### src/rtl/compr_pkg.sv
`default_nettype none
// ============================================================================
//  Module      : compr_pkg
//  Description : Shared types and helpers for the compressor lead/lag
//                rotation controller (compr_rotator and compr_select).
//                  - state_t      : controller state (IDLE, RUN, BOOST)
//                  - c_max_comp   : largest supported bank size
//                  - next_lead()  : lead pointer advance with wrap
//  Revision    : 1.0 - initial release
// ============================================================================
package compr_pkg;

    localparam int c_max_comp = 8;

    typedef enum logic [1:0] {
        IDLE  = 2'd0,
        RUN   = 2'd1,
        BOOST = 2'd2
    } state_t;

    // Advance the lead index by one, wrapping at the bank size n.
    function automatic int next_lead(input int lead, input int n);
        return (lead + 1 >= n) ? 0 : lead + 1;
    endfunction

endpackage
`default_nettype wire

### src/rtl/compr_select.sv
`default_nettype none
// ============================================================================
//  Module      : compr_select
//  Description : Combinational unit selection for the compressor bank.
//                RUN   : scan from lead with wrap, take the first N_RUN
//                        healthy units; degraded if fewer were found.
//                BOOST : every healthy unit; degraded if any unit faulted.
//                IDLE  : nothing selected, not degraded.
//  Ports       : lead     in  LW      current lead index
//                fault    in  N_COMP  1 = unit unavailable
//                mode     in  state_t state the selection is made for
//                sel      out N_COMP  selected units
//                degraded out 1       fewer units than demanded
//  Revision    : 1.0 - initial release
// ============================================================================
module compr_select
    import compr_pkg::*;
#(
    parameter int N_COMP = 3,
    parameter int N_RUN  = 2,
    parameter int LW     = $clog2(N_COMP)
) (
    input  logic [LW-1:0]     lead,
    input  logic [N_COMP-1:0] fault,
    input  state_t            mode,
    output logic [N_COMP-1:0] sel,
    output logic              degraded
);

    logic [N_COMP-1:0] w_scan_sel;
    logic [N_COMP-1:0] w_bit;
    int                w_scan_cnt;
    int                w_idx;

    // Round-robin scan starting at the lead; a one-hot mask is used so the
    // wrapped index never has to be narrowed to a bit-select width.
    always_comb begin
        w_scan_sel = '0;
        w_scan_cnt = 0;
        w_idx      = 0;
        w_bit      = '0;
        for (int k = 0; k < N_COMP; k++) begin
            w_idx = int'(lead) + k;
            if (w_idx >= N_COMP) begin
                w_idx = w_idx - N_COMP;
            end
            w_bit = {{(N_COMP-1){1'b0}}, 1'b1} << w_idx;
            if (((fault & w_bit) == '0) && (w_scan_cnt < N_RUN)) begin
                w_scan_sel = w_scan_sel | w_bit;
                w_scan_cnt = w_scan_cnt + 1;
            end
        end
    end

    always_comb begin
        sel      = '0;
        degraded = 1'b0;
        case (mode)
            RUN: begin
                sel      = w_scan_sel;
                degraded = (w_scan_cnt < N_RUN);
            end
            BOOST: begin
                sel      = ~fault;
                degraded = |fault;
            end
            default: begin
                sel      = '0;
                degraded = 1'b0;
            end
        endcase
    end

endmodule
`default_nettype wire

### src/rtl/compr_rotator.sv
`default_nettype none
// ============================================================================
//  Module      : compr_rotator
//  Description : Lead/lag rotation controller for a bank of N_COMP
//                compressors on one pressure header. Low pressure starts
//                N_RUN units from a rotating lead, very low pressure runs
//                every healthy unit, high pressure stops all and advances
//                the lead. All outputs are registered (1 clock latency).
//  Ports       : Clk      in  1       system clock
//                Reset    in  1       synchronous active-high reset
//                PA       in  1       pressure-high (stop demand)
//                PB       in  1       pressure-low (start demand)
//                PMB      in  1       pressure-very-low (boost demand)
//                Fault    in  N_COMP  1 = unit unavailable
//                C        out N_COMP  compressor run commands
//                Lead     out LW      current lead index
//                Boost    out 1       in BOOST
//                Degraded out 1       fewer units running than demanded
//                SensErr  out 1       PA and PB asserted together
//  Options     : COMPR_ANTI_SHORT_CYCLE_EN - hold off restarts for MIN_OFF
//                clocks after each stop.
//  Revision    : 1.0 - initial release
// ============================================================================
module compr_rotator
    import compr_pkg::*;
#(
    parameter int N_COMP  = 3,
    parameter int N_RUN   = 2,
    parameter int MIN_OFF = 16,
    parameter int LW      = $clog2(N_COMP)
) (
    input  logic              Clk,
    input  logic              Reset,
    input  logic              PA,
    input  logic              PB,
    input  logic              PMB,
    input  logic [N_COMP-1:0] Fault,
    output logic [N_COMP-1:0] C,
    output logic [LW-1:0]     Lead,
    output logic              Boost,
    output logic              Degraded,
    output logic              SensErr
);

    generate
        if ((N_COMP < 2) || (N_COMP > c_max_comp) || (N_RUN < 1) ||
            (N_RUN > N_COMP) || (MIN_OFF < 1)) begin : g_bad_params
            $error("compr_rotator: parameter out of range");
        end
    endgenerate

    state_t            r_state;
    state_t            w_next_state;
    logic              w_advance;
    logic              w_start_ok;
    logic [N_COMP-1:0] w_sel;
    logic              w_degraded;

`ifdef COMPR_ANTI_SHORT_CYCLE_EN
    localparam int               c_tw        = (MIN_OFF > 1) ? $clog2(MIN_OFF) : 1;
    localparam logic [c_tw-1:0]  c_hold_load = c_tw'(MIN_OFF - 1);
    logic [c_tw-1:0]             r_hold;

    assign w_start_ok = (r_hold == '0);
`else
    assign w_start_ok = 1'b1;
`endif

    // PA has priority over PMB, PMB over PB.
    always_comb begin
        w_next_state = r_state;
        w_advance    = 1'b0;
        case (r_state)
            IDLE: begin
                if (!PA && PB && w_start_ok) begin
                    w_next_state = RUN;
                end
            end
            RUN: begin
                if (PA) begin
                    w_next_state = IDLE;
                    w_advance    = 1'b1;
                end else if (PMB) begin
                    w_next_state = BOOST;
                end
            end
            BOOST: begin
                if (PA) begin
                    w_next_state = IDLE;
                    w_advance    = 1'b1;
                end
            end
            default: begin
                w_next_state = IDLE;
            end
        endcase
    end

    // Selection is evaluated for the state being entered, so C follows the
    // inputs sampled at this edge and lands one clock later.
    compr_select #(
        .N_COMP (N_COMP),
        .N_RUN  (N_RUN),
        .LW     (LW)
    ) u_select (
        .lead     (Lead),
        .fault    (Fault),
        .mode     (w_next_state),
        .sel      (w_sel),
        .degraded (w_degraded)
    );

    always_ff @(posedge Clk) begin
        if (Reset) begin
            r_state  <= IDLE;
            C        <= '0;
            Lead     <= '0;
            Boost    <= 1'b0;
            Degraded <= 1'b0;
            SensErr  <= 1'b0;
`ifdef COMPR_ANTI_SHORT_CYCLE_EN
            r_hold   <= '0;
`endif
        end else begin
            r_state  <= w_next_state;
            C        <= w_sel;
            Boost    <= (w_next_state == BOOST);
            Degraded <= w_degraded;
            SensErr  <= PA & PB;
            if (w_advance) begin
                Lead <= LW'(next_lead(int'(Lead), N_COMP));
            end
`ifdef COMPR_ANTI_SHORT_CYCLE_EN
            if (w_advance) begin
                r_hold <= c_hold_load;
            end else if ((r_state == IDLE) && (r_hold != '0)) begin
                r_hold <= r_hold - 1'b1;
            end
`endif
        end
    end

endmodule
`default_nettype wire

### config.mk
export PLATFORM = ihp-sg13g2
export DESIGN_NAME = compr_rotator
export DESIGN_NICKNAME = d
export VERILOG_FILES = /design/src/rtl/compr_pkg.sv /design/src/rtl/compr_select.sv /design/src/rtl/compr_rotator.sv
export SDC_FILE = /design/constraint.sdc
export NUM_CORES = 1
export LEC_CHECK = 0
export ABC_AREA = 0
export BUFFER_PORTS_ARGS = -buffer_cell sg13g2_buf_2
export CAP_MARGIN = 5
export CORE_AREA = 35 35 98 101
export CTS_CLUSTER_SIZE = 7
export DETAILED_ROUTE_END_ITERATION = 12
export DIE_AREA = 0 0 133 136
export PLACE_DENSITY = 0.53
export SYNTH_ARGS = -nofsm -noshare
export SYNTH_HDL_FRONTEND = slang
export SYNTH_SLANG_ARGS = --single-unit
export TNS_END_PERCENT = 50
### constraint.sdc
create_clock -name Clk -period 1.1 [get_ports Clk]
set_clock_uncertainty 0.15 [all_clocks]
set_input_delay 0.165 -clock Clk [delete_from_list [all_inputs] [get_ports Clk]]
set_output_delay 0.165 -clock Clk [all_outputs]
set_load 0.02 [all_outputs]
### ihp-sg13g2_excerpts/config.mk
# Some lines of ihp-sg13g2/config.mk
# The design's config.mk overrides what is set with ?=.
export DONT_USE_CELLS += \
sg13g2_lgcp_1 \
sg13g2_sighold \
sg13g2_slgcp_1 \
sg13g2_dfrbp_2
export MIN_ROUTING_LAYER    ?= Metal2
export MAX_ROUTING_LAYER    ?= Metal5
### ihp-sg13g2_excerpts/tech.lef
# Some lines of ihp-sg13g2/lef/sg13g2_tech.lef
LAYER Metal2
  TYPE ROUTING ;
  DIRECTION VERTICAL ;
  PITCH 0.48 ;
  WIDTH 0.20 ;
END Metal2
LAYER Metal3
  TYPE ROUTING ;
  DIRECTION HORIZONTAL ;
  PITCH 0.42 ;
  WIDTH 0.20 ;
END Metal3
LAYER Metal4
  TYPE ROUTING ;
  DIRECTION VERTICAL ;
  PITCH 0.48 ;
  WIDTH 0.20 ;
END Metal4
LAYER Metal5
  TYPE ROUTING ;
  DIRECTION HORIZONTAL ;
  PITCH 0.42 ;
  WIDTH 0.20 ;
END Metal5
# Some lines of ihp-sg13g2/lef/sg13g2_stdcell.lef
SITE CoreSite
  CLASS CORE ;
  SIZE 0.48 BY 3.78 ;
END CoreSite
### ihp-sg13g2_excerpts/setRC.tcl
# Some lines of ihp-sg13g2/setRC.tcl
# Resistance in kohm and capacitance in pF, per um of wire. Final timing uses extracted values instead.
set_layer_rc -layer Metal2 -resistance 2.53519E-03 -capacitance 1.69121E-04
set_layer_rc -layer Metal3 -resistance 1.54329E-03 -capacitance 1.82832E-04
set_layer_rc -layer Metal4 -resistance 6.31424E-04 -capacitance 1.66454E-04
set_layer_rc -layer Metal5 -resistance 6.84051E-04 -capacitance 8.57431E-05
set_wire_rc -signal -resistance 2.07259E-03 -capacitance 1.73072E-04
set_wire_rc -clock -resistance 2.48603E-03 -capacitance 1.44812E-04
### ihp-sg13g2_excerpts/cells.lib
/* Excerpt of the cell library that the flow read, with its values unchanged. It holds, for a
   selection of cell families, the type with the most instances after synthesis (run 1). Some cells
   of the worst setup path after layout (run 1) are included. Some of that path's arcs have their
   delay table, in full. Everything else is left out. */
/* ihp-sg13g2/lib/sg13g2_stdcell_typ_1p20V_25C.lib */
library (sg13g2_stdcell_typ_1p20V_25C) {
  delay_model : table_lookup;
  capacitive_load_unit (1,pf);
  leakage_power_unit : "1pW";
  time_unit : "1ns";
  voltage_unit : "1V";
  nom_temperature : 25;
  nom_voltage : 1.2;
  operating_conditions (sg13g2_stdcell_typ_1p20V_25C) {
    process : 1;
    temperature : 25;
    voltage : 1.2;
  }
  lu_table_template (TIMING_DELAY_7x7ds1) {
    variable_1 : input_net_transition;
    variable_2 : total_output_net_capacitance;
  }
  cell (sg13g2_a21oi_1) {
    area : 9.072;
    cell_leakage_power : 114.477;
    pin (Y) {
      direction : "output";
      function : "!((A1*A2)+B1)";
      max_capacitance : 0.3;
    }
    pin (A1) {
      direction : "input";
      capacitance : 0.00301392;
      rise_capacitance : 0.00298592;
      fall_capacitance : 0.00304192;
    }
    pin (A2) {
      direction : "input";
      capacitance : 0.00304949;
      rise_capacitance : 0.00309582;
      fall_capacitance : 0.00300316;
    }
    pin (B1) {
      direction : "input";
      capacitance : 0.00287829;
      rise_capacitance : 0.0029488;
      fall_capacitance : 0.00280779;
    }
  }
  cell (sg13g2_and2_1) {
    area : 9.072;
    cell_leakage_power : 137.61;
    pin (X) {
      direction : "output";
      function : "(A*B)";
      max_capacitance : 0.3;
    }
    pin (A) {
      direction : "input";
      capacitance : 0.00254256;
      rise_capacitance : 0.00254437;
      fall_capacitance : 0.00254074;
    }
    pin (B) {
      direction : "input";
      capacitance : 0.00253612;
      rise_capacitance : 0.0025895;
      fall_capacitance : 0.00248274;
    }
  }
  cell (sg13g2_buf_2) {
    area : 9.072;
    pin (X) {
      direction : "output";
      function : "A";
      max_capacitance : 0.6;
      timing () {
        related_pin : "A";
        timing_sense : positive_unate;
        timing_type : combinational;
        cell_fall (TIMING_DELAY_7x7ds1) {
          index_1 ("0.0186, 0.0966, 0.174, 0.3294, 0.6408, 1.263, 2.5074");
          index_2 ("0.001, 0.0468, 0.078, 0.1296, 0.216, 0.36, 0.6");
          values ( \
            "0.0610477, 0.122568, 0.157706, 0.215185, 0.311077, 0.470558, 0.736255", \
            "0.0973287, 0.160149, 0.195372, 0.252816, 0.348678, 0.508213, 0.773823", \
            "0.121182, 0.185907, 0.221283, 0.278717, 0.374545, 0.533945, 0.799671", \
            "0.154834, 0.224317, 0.259635, 0.317004, 0.4127, 0.572011, 0.837483", \
            "0.200369, 0.278554, 0.314848, 0.371552, 0.466412, 0.625818, 0.890958", \
            "0.25536, 0.348347, 0.386094, 0.442896, 0.537948, 0.696205, 0.961124", \
            "0.323575, 0.436744, 0.478766, 0.539276, 0.635419, 0.794093, 1.05872" \
          );
        }
      }
    }
    pin (A) {
      direction : "input";
      capacitance : 0.00261926;
      rise_capacitance : 0.002663;
      fall_capacitance : 0.00257552;
    }
  }
  cell (sg13g2_dfrbpq_1) {
    area : 48.9888;
    cell_leakage_power : 510.516;
    pin (Q) {
      direction : "output";
      function : "IQ";
      max_capacitance : 0.3;
    }
    pin (CLK) {
      direction : "input";
      capacitance : 0.00276968;
      rise_capacitance : 0.00296935;
      fall_capacitance : 0.00253673;
    }
    pin (D) {
      direction : "input";
      capacitance : 0.00141962;
      rise_capacitance : 0.00140953;
      fall_capacitance : 0.00142972;
    }
    pin (RESET_B) {
      direction : "input";
      capacitance : 0.00508666;
      rise_capacitance : 0.00509659;
      fall_capacitance : 0.00507838;
    }
    ff (IQ,IQN) {
      clear : "RESET_B'";
      clocked_on : "CLK";
      next_state : "D";
    }
  }
  cell (sg13g2_inv_1) {
    area : 5.4432;
    cell_leakage_power : 63.0032;
    pin (Y) {
      direction : "output";
      function : "!(A)";
      max_capacitance : 0.3;
    }
    pin (A) {
      direction : "input";
      capacitance : 0.00286745;
      rise_capacitance : 0.0029192;
      fall_capacitance : 0.00281571;
    }
  }
  cell (sg13g2_nor2_1) {
    area : 7.2576;
    pin (Y) {
      direction : "output";
      function : "!(A+B)";
      max_capacitance : 0.3;
      timing () {
        related_pin : "A";
        timing_sense : negative_unate;
        timing_type : combinational;
        cell_rise (TIMING_DELAY_7x7ds1) {
          index_1 ("0.0186, 0.0966, 0.174, 0.3294, 0.6408, 1.263, 2.5074");
          index_2 ("0.001, 0.0234, 0.039, 0.0648, 0.108, 0.18, 0.3");
          values ( \
            "0.0419479, 0.172917, 0.262696, 0.410879, 0.65908, 1.07259, 1.76256", \
            "0.0656106, 0.20404, 0.294121, 0.442904, 0.691418, 1.10509, 1.79543", \
            "0.078468, 0.231196, 0.322426, 0.471306, 0.720053, 1.13415, 1.82326", \
            "0.0942048, 0.278964, 0.376611, 0.528871, 0.778382, 1.19248, 1.88214", \
            "0.113173, 0.354733, 0.468592, 0.635964, 0.89528, 1.31255, 2.0027", \
            "0.138483, 0.462657, 0.607311, 0.806095, 1.09842, 1.54006, 2.23976", \
            "0.171975, 0.607649, 0.801928, 1.06065, 1.41535, 1.92632, 2.68189" \
          );
        }
      }
    }
    pin (A) {
      direction : "input";
      capacitance : 0.00304068;
      rise_capacitance : 0.00301218;
      fall_capacitance : 0.00306918;
    }
    pin (B) {
      direction : "input";
      capacitance : 0.00291906;
      rise_capacitance : 0.00299277;
      fall_capacitance : 0.00284534;
    }
  }
  cell (sg13g2_nor4_1) {
    area : 10.8864;
    cell_leakage_power : 99.7618;
    pin (Y) {
      direction : "output";
      function : "!(A+B+C+D)";
      max_capacitance : 0.3;
    }
    pin (A) {
      direction : "input";
      capacitance : 0.00298675;
      rise_capacitance : 0.0029524;
      fall_capacitance : 0.00302109;
    }
    pin (B) {
      direction : "input";
      capacitance : 0.003003;
      rise_capacitance : 0.00299387;
      fall_capacitance : 0.00301212;
    }
    pin (C) {
      direction : "input";
      capacitance : 0.00297233;
      rise_capacitance : 0.00298617;
      fall_capacitance : 0.00295848;
    }
    pin (D) {
      direction : "input";
      capacitance : 0.00283259;
      rise_capacitance : 0.00292446;
      fall_capacitance : 0.00274073;
    }
  }
}
# After elaboration in Yosys (flattened, before gate mapping)
# Cells that the tools add are included.
# Widths: inputs -> output; s select.
dict set report totals {
  register_bits 10
  latchBits 0
  mem_bits_rw 0
  mem_bits_ro 0
  input_bits 8
  output_inout_bits 8
  wordCells 62
  memories 0
}
dict set report op_classes {
  add_sub_neg 7
  mul 0
  div_mod_pow 0
  magnitude_cmp 6
  eq_ne 4
  shifts 3
  n_mux 19
  bitwise_logic 7
  n_reduce_logical 10
}
# operator n
set op_table {}
lappend op_table {{$mux 32} 5}
lappend op_table {{$shl 1x32->3 const A} 3}
lappend op_table {{$lt 32x3->1 const B} 2}
lappend op_table {{$add 32x2->32 const B} 1}
lappend op_table {{$ge 32x3->1 const B} 1}
lappend op_table {{$sub 32x3->32 const B} 1}
lappend op_table {{$mux 2} 5}
lappend op_table {{$and 3x3->3} 3}
lappend op_table {{$logic_not 3->1} 3}
lappend op_table {{$mux 3} 3}
lappend op_table {{$or 3x3->3} 2}
lappend op_table {{$pmux 2 s3} 1}
lappend op_table {{$pmux 3 s2} 1}
lappend op_table {{$eq 2x1->1 const B} 2}
lappend op_table {{$eq 2x2->1 const B} 2}
lappend op_table {{$sub 3x2->4 const B} 1}
lappend op_table {{$add 2x1->3 const B} 1}
lappend op_table {{$add 2x2->3 const B} 1}
lappend op_table {{$ge 3x2->1 const B} 1}
lappend op_table {{$logic_and 1x1->1} 3}
lappend op_table {{$mux 1} 3}
lappend op_table {{$not 3->3} 1}
lappend op_table {{$reduce_or 3->1} 1}
lappend op_table {{$sub 2x2->3 const B} 1}
lappend op_table {{other kinds (8)} 8}

# Longest topological paths before layout
# Gate-level depths: netlist (run 1).
dict set report depth {
  depth_word 14
  mapped_depth 4
  ltp_nobuf 4
}

# By module
# A second synthesis (run 1) with hierarchy kept.
dict set report unflattened {
  hier_cells 53
  area_unflattened_um2 878.2
}
# module n_inst cells_per_inst area_per_inst_um2 seq_area_each_um2
set modules_own_cells {}
lappend modules_own_cells {compr_rotator 1 34 702.2 440.9}
lappend modules_own_cells {compr_select 1 19 176.0 0.0}

# Worst setup path before layout (run 1)
# No wires, ideal clock.
dict set report synth_path {
  kind {flip-flop to flip-flop}
  startpoint {register r_state[1]}
  endpoint {register C[1]}
  setup_ns 0.130
  t_arrival_ns 0.730
  required_ns 0.820
  path_slack_ns 0.091
  path_stages_with_launch 5
  n_path_buf 0
  period_less_slack_ns 1.009
  path_cell_list {dfrbpq_1 > or2_1 > nor4_2 > nor4_1 > nor3_2}
}
dict set report synth_between {
  elab_chain_len 5
  word_cells_on_any_way 11
  cone_classes {eq/ne (4); mux (6); reduce/logical (1)}
}
# element line_no
set synth_rtl {}
lappend synth_rtl {{start, declared} compr_rotator.sv:52} ;# state_t r_state;
lappend synth_rtl {{start signal, assigned} compr_rotator.sv:125} ;# r_state <= w_next_state;
lappend synth_rtl {{$mux 2} compr_rotator.sv:83} ;# end else if (PMB) begin
lappend synth_rtl {{$mux 2} compr_rotator.sv:80} ;# if (PA) begin
lappend synth_rtl {{$pmux 2 s3 (*)} compr_rotator.sv:73} ;# case (r_state)
lappend synth_rtl {{$eq 2x2->1 / $eq 2x1->1 (equally long branches)} compr_select.sv:58} ;# case (mode)
lappend synth_rtl {{$pmux 3 s2 (*)} compr_select.sv:58}
lappend synth_rtl {{end signal, assigned} compr_rotator.sv:126} ;# C <= w_sel;
lappend synth_rtl {{end, declared} compr_rotator.sv:38} ;# output logic [N_COMP-1:0] C,
# Mark *: on every way between the ends. The rest lies on a longest branch, timed or not.
# A chain may end at the register's enable or synchronous reset.

# Worst setup path after layout (run 1)
dict set report layout_path {
  startpoint {input port Fault[1]}
  endpoint {register C[0]}
}
dict set report layout_between {
  elab_chain_len 10
  word_cells_on_any_way 19
  cone_classes {add/sub (1); order compare (2); mux (6); bitwise (5); reduce/logical (5)}
}
# element line_no
set layout_rtl {}
lappend layout_rtl {{start, declared} compr_rotator.sv:37} ;# input logic [N_COMP-1:0] Fault,
lappend layout_rtl {{$and 3x3->3} compr_select.sv:48} ;# if (((fault & w_bit) == '0) && (w_scan_cnt < N_RUN)) begin
lappend layout_rtl {{$logic_not 3->1} compr_select.sv:48}
lappend layout_rtl {{$mux 1} compr_select.sv:48}
lappend layout_rtl {{$lt 1x2->1} compr_select.sv:48}
lappend layout_rtl {{$logic_and 1x1->1} compr_select.sv:48}
lappend layout_rtl {{$mux 32} compr_select.sv:48}
lappend layout_rtl {{$lt 32x3->1} compr_select.sv:48}
lappend layout_rtl {{$logic_and 1x1->1} compr_select.sv:48}
lappend layout_rtl {{$mux 3 (*)} compr_select.sv:48}
lappend layout_rtl {{$pmux 3 s2 (*)} compr_select.sv:58}
# Marked as above.

# Cells and area after synthesis (run 1), for the excerpt's cell types
# cell n area_um2
set synth_cell_usage {}
lappend synth_cell_usage {dfrbpq_1 9 440.9}
lappend synth_cell_usage {nor4_1 7 76.2}
lappend synth_cell_usage {inv_1 7 38.1}
lappend synth_cell_usage {nor2_1 6 43.5}
lappend synth_cell_usage {a21oi_1 4 36.3}
lappend synth_cell_usage {and2_1 3 27.2}
lappend synth_cell_usage {{types not in the excerpt (15)} 21 244.9}
lappend synth_cell_usage {{all cells} 57 907.2}

# Cell delays on the worst setup path of the routed design (run 1)
# Extracted parasitics: loads include the wires, and delays are computed at the effective capacitance, not at the whole load.
dict set report layout_launch {
  kind {input port to flip-flop}
  input_arrival_ns 0.1650
}
# cell arc edges input_wire_delay_ns in_slew_ns fanout output_load_pF arc_delay_ns
set layout_arcs {}
lappend layout_arcs {dlygate4sd3_1 {A -> X} {fall -> fall} 0.0001 0.0001 1 0.0045 0.3610}
lappend layout_arcs {buf_2 {A -> X} {fall -> fall} 0.0001 0.0411 4 0.0183 0.0948}
lappend layout_arcs {nor2_1 {A -> Y} {fall -> rise} 0.0002 0.0402 1 0.0082 0.0909}
lappend layout_arcs {nor4_2 {D -> Y} {rise -> fall} 0.0001 0.0850 1 0.0087 0.0559}
lappend layout_arcs {nor4_1 {D -> Y} {fall -> rise} 0.0002 0.0494 1 0.0069 0.1516}
lappend layout_arcs {nor3_2 {C -> Y} {rise -> fall} 0.0001 0.1738 1 0.0027 0.0581}
dict set report layout_path_end {
  t_arrival_ns 0.9779
  required_ns 1.0019
  path_slack_ns 0.0240
}

==> results.toml, run 1 <==
[floorplanning]
rows = 16
chipWidth_um = 133
pin_count = 16
taps = 0
dieArea_um2 = 18100
fp.dieH_um = 136
initial_core_util_pct = 23.9
core_area_um2 = 3800

[layout]
finish.utilization_pct = 32.9
drive_gt1_share_pct = 32.2
area.growth.synth_to_final_pct = 38.0
fillers = 252
multi_input_area_um2 = 454
seq_area_um2 = 445
fin_nets = 99
n_antenna_cell = 0

[pwr]
pwr-share-comb_pct = 11.4
clockPowerShare_pct = 21.1
p_int_uw = 544
p_sw_share_pct = 19.5
p_leak_uw = 0.165
netSwitchingPower_uw = 132
powerDensity_nw_per_um2 = 540
p_total_uw = 676
peakVddDrop_mv = 2.96
power_frac_seq_pct = 67.5

[setup_path]
worstPathMaxFanout = 4
worst_path_max_delay_cell = "dlygate4sd3_1"
worstPathArrival_ps = 980
crit_path_start = "Fault[1]"
start_kind = "primary input"
r2r-start = "r_state[1]$_SDFF_PP0_"
crit_family = "buffers and inverters"
end_kind = "register"
worstPathCellList = "dlygate4sd3_1 > buf_2 > nor2_1 > nor4_2 > nor4_1 > nor3_2"
path_buf_inv = 2
criticalPathCategory = "in -> reg"
r2r_slack_ps = 60
critPathMaxStageDelay_ps = 360
required_ps = 1000

[placement]
routabilityCongestion = 0.479
port_buffers = 15
dp_hpwl_um = 1760

[timing]
slew_violations = 0
finalSetupViolCount = 0
hold_violations = 0
timing.max_slew.rel_slack_pct = 92.8
worst_pin_slew_ps = 181
rsz0062_at_grt = "true"
min_period_ps = 1080
final.period_utilization_pct = 97.8
drv_fanout = 0
fmax_mhz = 929

[drt]
vias = 499
routed_wl_um = 2220
vias_per_cell = 5.54
wl_per_cell_um = 24.7
drtIter0Drc = 25
drc = 0
firstDrtPassIters = 4
ant_nets = 0

[cts]
h-tree-depth = 1
cts_tree = "done"
path_clk_slew_ps = 70
insertion_delay_ps = 170
cts_root_buf = "buf_2"
cts_buffer_depth = 2
cts_sinks = 9
cts_buffers = 3

[run_status]
outcome = "finished clean"

[hold_path]
hp-start = "PB"
holdCritPathClass = "in -> reg"

[global_routing]
grt_max_degree = 9
grt_overflow = 0
grt_pass1_wl_um = 3180
grt_pass1_vias = 503
grt.total_usage_pct = 1.69
antenna_found_initial = 0

[yosys]
yosysSeqAreaShare_pct = 48.6
avgSynthCellArea_um2 = 15.9
syn_inst = 57
syn_area_um2 = 907
synth.distinct_cells = 21
synth-seq-cells = 9
ys_warn_count = 1

[job]
timing.max_cap.violations = 0
## cell usage after synthesis, drive strengths merged
master | n | area [um^2]
o21ai | 3 | 27.2
mux2 | 1 | 18.1
or2 | 1 | 9.07
nor2 | 6 | 43.5
nand2b | 2 | 23.6
nor3 | 4 | 43.5
dfrbpq | 9 | 441
inv | 7 | 38.1
a21oi | 5 | 50.8
nand3 | 1 | 9.07
and2 | 3 | 27.2
tiehi | 1 | 7.26
nand2 | 1 | 7.26
nand3b | 2 | 25.4
nor4 | 8 | 98.0
and3 | 2 | 25.4
a21o | 1 | 12.7
## state kept, by name, indices dropped and copies added, names as in the netlist
| signal | flops |
|---|---|
| SensErr | 1 |
| Lead | 2 |
| C | 3 |
| r_state | 2 |
| Degraded | 1 |
## power by group through the flow
stage | clock network [uW] | logic [uW] | registers, uW
after detailed placement | 0 | 64.2 | 464
after global routing | 167 | 84.9 | 456
final | 143 | 76.9 | 457
after global placement | 0 | 65.7 | 463
after CTS | 153 | 73.1 | 454
after floorplan | 0 | 32.0 | 468
## stage by stage
stage          std cells  hold WS, ps  TNS, ps  worst slack (ps)  area (um^2)
5_1_grt               90         4.65    -16.3             -8.90         1250
4_1_cts               90         4.76        0              50.0         1210
3_5_place_dp          82          146        0              70.1         1120
6_report              90         21.2        0              24.0         1250
2_1_floorplan         65         67.7        0              90.9          965
3_3_place_gp          82          153        0              61.3         1120
## worst reg2reg max path, stage by stage (launching register included)
cell	delay, ps
dfrbpq_2	230
or2_1	170
nor4_2	200
nor4_2	70
nor3_2	80
## routing by layer
| layer | wire length [um] | up-vias | GRT usage (%) |
|---|---|---|---|
| Metal3 | 1020 | 17 | 2.87 |
| Metal1 | - | 266 | - |
| Metal5 | 0 | - | 0 |
| Metal2 | 1080 | 216 | 4.01 |
| Metal4 | 120 | 0 | 0 |
## cell families (layout without fill, tap and decap cells)
group,count (synthesis),after routing,synth area share [%]
flip-flops,9,9,48.6
AND/OR/NAND/NOR,30,30,34.4
other,1,9,0.800
buffers and inverters,7,32,4.20
AO/OA/AOI/OAI,9,9,10.0
multiplexers,1,1,2.00
## worst paths after layout
| path | endpoint | cells past startpoint |
|---|---|---|
| worst max-delay path | C[0]$_SDFF_PP0_ | 6 |
| worst min register to register | Lead[0]$_SDFFE_PP0P_ | 2 |
| worst min-delay path | SensErr$_SDFF_PP0_ | 2 |
| worst max register to register | C[1]$_SDFF_PP0_ | 4 |
## cell type report
class | instances | share of cell area [%]
Multi-Input combinational cell | 40 | 36.2
Sequential cell | 9 | 35.5
Timing Repair Buffer | 21 | 17.4
Tie cell | 9 | 5.22
Inverter | 7 | 3.04
Clock buffer | 3 | 2.17
Clock inverter | 1 | 0.435
## layout by cell type (no fill, tap or decap)
cell and count:
a21oi_2 1, nor4_1 5, nor2_1 5, tiehi 9
and2_1 3, nor3_1 2, dfrbpq_2 2, nand2_1 1
nor4_2 3, nor3_2 2, o21ai_1 3, inv_1 8
or2_1 1, nand2b_2 1, buf_2 19, dfrbpq_1 7
buf_1 1, a21o_1 1, a21oi_1 4, nand3b_1 2
mux2_1 1, dlygate4sd3_1 4, nand2b_1 1, and3_1 2
nand3_1 1, nor2_2 1
## timing repair
item,in CTS,in global routing
hold endpoints to repair,5,0
gates resized for setup,0,7
endpoints found under the setup margin,0,5
hold buffers,4,0
setup buffers,0,0
Power figures use the tool's default switching activity.
==> run 2: changes to the inputs <==
RECOVER_POWER = 50   (was unset)
==> run 2 against run 1 <==
  * Non-clock buffer count stayed put
  * Wire length shrank 0.27%
  * Combinational power decreased by 2%
  * Sequential share of layout area grew 0.31 points
  * Total power down 0.30%
  * Setup slack about the same
  * Utilization is 0.29 points lower
  * Critical endpoint unchanged
  * Largest cell class unchanged
==> results.toml, run 2 (synthesis gave the netlist of run 1 again) <==
[layout]
final_cell_mix = "buf_2, tiehi, inv_1, dfrbpq_1, buf_1"
stdcell_area_um2 = 1240
largest_reg_flops = 3
stdcell_count = 90
top_regs = "C: 3 flops, Lead: 2 flops, r_state: 2 flops"
fillers = 253
drive_gt1_share_pct = 25.6
largest-register = "C"
layout_commonest_cell = "buf_2"
n_antenna_cell = 0
fin_nets = 99
area.growth.synth_to_final_pct = 36.8

[drt]
vias = 495
firstDrtPassIters = 4
metal2_length_um = 1130
ant_nets = 0
drtIter0Drc = 21
drc = 0
vias_per_cell = 5.50
metal4WireLength_um = 70
routed-wl-metal3_um = 1020
wl_per_cell_um = 24.6
routed_wl_um = 2210
maxUsedRoutingLayer = "Metal4"

[global_routing]
grt_overflow = 0
antenna_found_initial = 0
grt_pass1_wl_um = 3180
grt_max_degree = 9
grt_pass1_vias = 503
grt.total_usage_pct = 1.69

[floorplanning]
taps = 0
chipWidth_um = 133
fp.dieH_um = 136
rows = 16
dieArea_um2 = 18100
core_area_um2 = 3800
pin_count = 16
initial_core_util_pct = 23.9

[placement]
postPlaceCellArea_um2 = 1120
dp_cells = 82
port_buffers = 15
dp_hpwl_um = 1760
routabilityCongestion = 0.479

[cts]
h-tree-depth = 1
cts_sinks = 9
insertion_delay_ps = 170
cts_root_buf = "buf_2"
cts_buffer_depth = 2
cts_tree = "done"
path_clk_slew_ps = 70
cts_buffers = 3

[pwr]
pwr-share-comb_pct = 11.2
peakVddDrop_mv = 2.94
power_frac_seq_pct = 67.7
powerDensity_nw_per_um2 = 543
p_sw_share_pct = 19.4
p_int_uw = 543
netSwitchingPower_uw = 131
p_leak_uw = 0.165
p_total_uw = 674
clockPowerShare_pct = 21.1

[setup_path]
required_ps = 1000
start_kind = "primary input"
end_kind = "register"
criticalPathCategory = "in -> reg"
worstPathArrival_ps = 980
r2r-start = "r_state[1]$_SDFF_PP0_"
r2r_slack_ps = 70
worstPathMaxFanout = 4
r2r_end = "C[1]$_SDFF_PP0_"
r2r_cells = 4

[timing]
rsz0062_at_grt = "true"
timing.max_slew.rel_slack_pct = 92.8
fmax_mhz = 930
worst_pin_slew_ps = 181
finalSetupViolCount = 0
hold_violations = 0
drv_fanout = 0
min_period_ps = 1080
timing.hold.ws_ps = 22.5
slew_violations = 0
final.period_utilization_pct = 97.8

[hold_path]
holdCritPathClass = "in -> reg"
holdPathEnd = "SensErr$_SDFF_PP0_"
hp-start = "PB"
min_delay_path_depth = 2

[run_status]
outcome = "finished clean"

[job]
timing.max_cap.violations = 0
run 2: cell types whose count changed in the layout (fill, tap and decap cells not counted):
cell   before  now
buf_1       1    7
buf_2      19   13
run 2: cell type report:
type	instances	area [um^2]	share of cell area [%]
multi-input combinational	40	454	36.5
sequential	9	445	35.8
timing repair buffer	21	207	16.7
tie	9	65.3	5.26
inverter	7	38.1	3.07
clock buffer	3	27.2	2.19
clock inverter	1	5.44	0.439
run 2: timing repair:
item / CTS / global route
hold buffers: 4 / 0
setup buffers: 0 / 0
endpoints found under the setup margin: 0 / 5
gates resized for setup: 0 / 7
hold endpoints to repair: 5 / 0
run 2: critical path, cell delays in order:
cell,delay (ps)
dlygate4sd3_1,360
buf_2,90
nor2_1,90
nor4_2,50
nor4_1,150
nor3_2,60
run 2: metrics by stage:
stage | TNS, ps | util [%] | setup WS, ps
2_1_floorplan | 0 | - | 90.9
3_3_place_gp | 0 | 29.3 | 61.3
3_5_place_dp | 0 | 29.3 | 70.1
4_1_cts | 0 | 31.9 | 50.0
5_1_grt | -16.3 | 32.6 | -8.90
6_report | 0 | 32.6 | 24.3
run 2: power groups by stage:
stage | logic, uW | clock network [uW] | registers (uW)
6_report | 75.4 | 142 | 457
5_1_grt | 83.6 | 167 | 456
4_1_cts | 73.1 | 153 | 454
3_5_place_dp | 64.2 | 0 | 464
3_3_place_gp | 65.7 | 0 | 463
2_1_floorplan | 32.0 | 0 | 468
run 2: worst max path at each step:
stage / from / to / slack (ps) / cells past startpoint
global placement: PA / C[1]$_SDFF_PP0_ / 60 / 5
finish: Fault[1] / C[0]$_SDFF_PP0_ / 20 / 6
CTS: r_state[0]$_SDFF_PP0_ / C[1]$_SDFF_PP0_ / 50 / 4
detailed placement: PA / C[1]$_SDFF_PP0_ / 70 / 5
floorplan: r_state[1]$_SDFF_PP0_ / C[1]$_SDFF_PP0_ / 90 / 4
global route: Fault[1] / C[0]$_SDFF_PP0_ / -9 / 6
run 2: per-layer routing:
| layer | up-vias | GRT usage [%] |
|---|---|---|
| Metal5 | - | 0 |
| Metal4 | 0 | 0 |
| Metal3 | 8 | 2.87 |
| Metal2 | 221 | 4.01 |
| Metal1 | 266 | - |
==> run 3: changes to the inputs <==
CELL_PAD_IN_SITES_DETAIL_PLACEMENT = 0   (was unset)
CELL_PAD_IN_SITES_GLOBAL_PLACEMENT = 1   (was unset)
PLACE_DENSITY = 0.62   (was 0.53)
clock period = 1.3 ns   (was 1.1 ns; I/O delays follow)
==> run 3 against run 2 <==
  * Setup slack gained 93 ps
  * Non-clock buffer count shrank 4
  * Wire length shrank 8.9%
  * First-iteration DRC count grew 110%
  * Utilization shrank 2.6 points
  * Combinational power shrank 29%
  * Sequential cell count is the same
  * Largest cell class is now flip-flops and latches
==> results.toml, run 3 (synthesis gave the netlist of run 1 again) <==
[layout]
final_cell_mix = "buf_2, dfrbpq_1, tiehi, buf_1, inv_1"
layout_commonest_cell = "buf_2"
n_antenna_cell = 0
fin_nets = 95
area.growth.synth_to_final_pct = 26.0
finish.utilization_pct = 30.1
drive_gt1_share_pct = 16.3
largest_reg_flops = 3
stdcell_count = 86
largest-register = "C"
top_regs = "C: 3 flops, Lead: 2 flops, r_state: 2 flops"

[cts]
cts_buffers = 3
cts_resized = 0
insertion_delay_ps = 160
cts_setup_buffers = 0
path_clk_slew_ps = 70
cts_root_buf = "buf_2"
h-tree-depth = 1
cts_sinks = 9
cts_tree = "done"
cts_buffer_depth = 2

[placement]
dp_cells = 81
routabilityCongestion = 0.482
port_buffers = 15
dp_hpwl_um = 1720

[pwr]
peakVddDrop_mv = 2.86
p_total_uw = 552
p_leak_uw = 0.166
powerDensity_nw_per_um2 = 483

[run_status]
outcome = "finished clean"

[global_routing]
grt_pass1_vias = 481
grt.total_usage_pct = 1.63
grt_overflow = 0
grt_max_degree = 9
antenna_found_initial = 0
grt_pass1_wl_um = 3010

[setup_path]
r2r_cells = 5
worstPathMaxFanout = 5
worst_path_max_delay_cell = "dlygate4sd3_1"
required_ps = 1170
end_kind = "register"
r2r-start = "r_state[1]$_SDFF_PP0_"
worstPathCellList = "dlygate4sd3_1 > buf_1 > inv_1 > nand3_1 > nor3_1"
crit_path_start = "Reset"
criticalPathCategory = "in -> reg"
r2r_slack_ps = 220
start_kind = "primary input"
critPathMaxStageDelay_ps = 360
crit_end = "C[0]$_SDFF_PP0_"
r2r_end = "Lead[1]$_SDFFE_PP0P_"
worstPathArrival_ps = 1050

[drt]
drc = 0
vias = 469
drtIter0Drc = 45
routed_wl_um = 2020
maxUsedRoutingLayer = "Metal4"
wl_per_cell_um = 23.5
vias_per_cell = 5.45
routed-wl-metal3_um = 1010
metal4WireLength_um = 20
firstDrtPassIters = 4
metal2_length_um = 985
ant_nets = 0

[floorplanning]
rows = 16
taps = 0
fp.dieH_um = 136
initial_core_util_pct = 23.9
dieArea_um2 = 18100
chipWidth_um = 133
core_area_um2 = 3800
pin_count = 16

[job]
timing.max_cap.violations = 0

[timing]
min_period_ps = 1180
rsz0062_at_grt = "false"
fmax_mhz = 846
hold_violations = 0
setup_tns_ps = 0
timing.max_slew.rel_slack_pct = 92.9
worst_pin_slew_ps = 178
finalSetupViolCount = 0
final.period_utilization_pct = 90.9
drv_fanout = 0
slew_violations = 0
timing.hold.ws_ps = 31.7

[hold_path]
holdCritPathClass = "in -> reg"
-- run 3: cell type report --
type                            count  area [um^2]
Clock inverter                      1         5.44
Sequential cell                     9          441
Fill cell                         275         2660
Multi-Input combinational cell     40          421
Timing Repair Buffer               17          145
Clock buffer                        3         27.2
Tie cell                            9         65.3
Inverter                            7         38.1
-- run 3: worst max-delay path: cells and delay by family --
| family | cells | cell delay, ps |
|---|---|---|
| buffers and inverters | 3 | 550 |
| and+or+nand+nor | 2 | 310 |
-- run 3: stage by stage --
stage               cell area, um^2  setup WS (ps)
floorplan                       965            291
CTS                            1160            131
detailed placement             1110            246
global route                   1140           87.6
finish                         1140            118
global placement               1110            240
-- run 3: what timing repair did --
action                                  in CTS  in global routing
hold endpoints to repair                     1                  0
endpoints found under the setup margin       0                  0
hold buffers                                 1                  0
-- run 3: layer usage --
layer   track usage (%)  up-vias
Metal1                -      257
Metal2             3.52      204
Metal3             3.05        8
Metal4                0        0
Metal5                0        -
-- run 3: worst min path at each step --
stage	from	to	depth (start not counted)
2_1_floorplan	Reset	Lead[0]$_SDFFE_PP0P_	1
3_3_place_gp	Lead[0]$_SDFFE_PP0P_	Lead[0]$_SDFFE_PP0P_	2
3_5_place_dp	Reset	Lead[0]$_SDFFE_PP0P_	2
4_1_cts	Fault[2]	C[2]$_SDFF_PP0_	2
5_1_grt	Fault[2]	C[2]$_SDFF_PP0_	2
6_report	Fault[2]	C[2]$_SDFF_PP0_	2
-- run 3: power by group --
part / internal, uW / total [uW] / switching [uW]
combinational: 21.9 / 53.9 / 32.0
clock: 48.3 / 113 / 64.4
sequential: 382 / 386 / 3.65
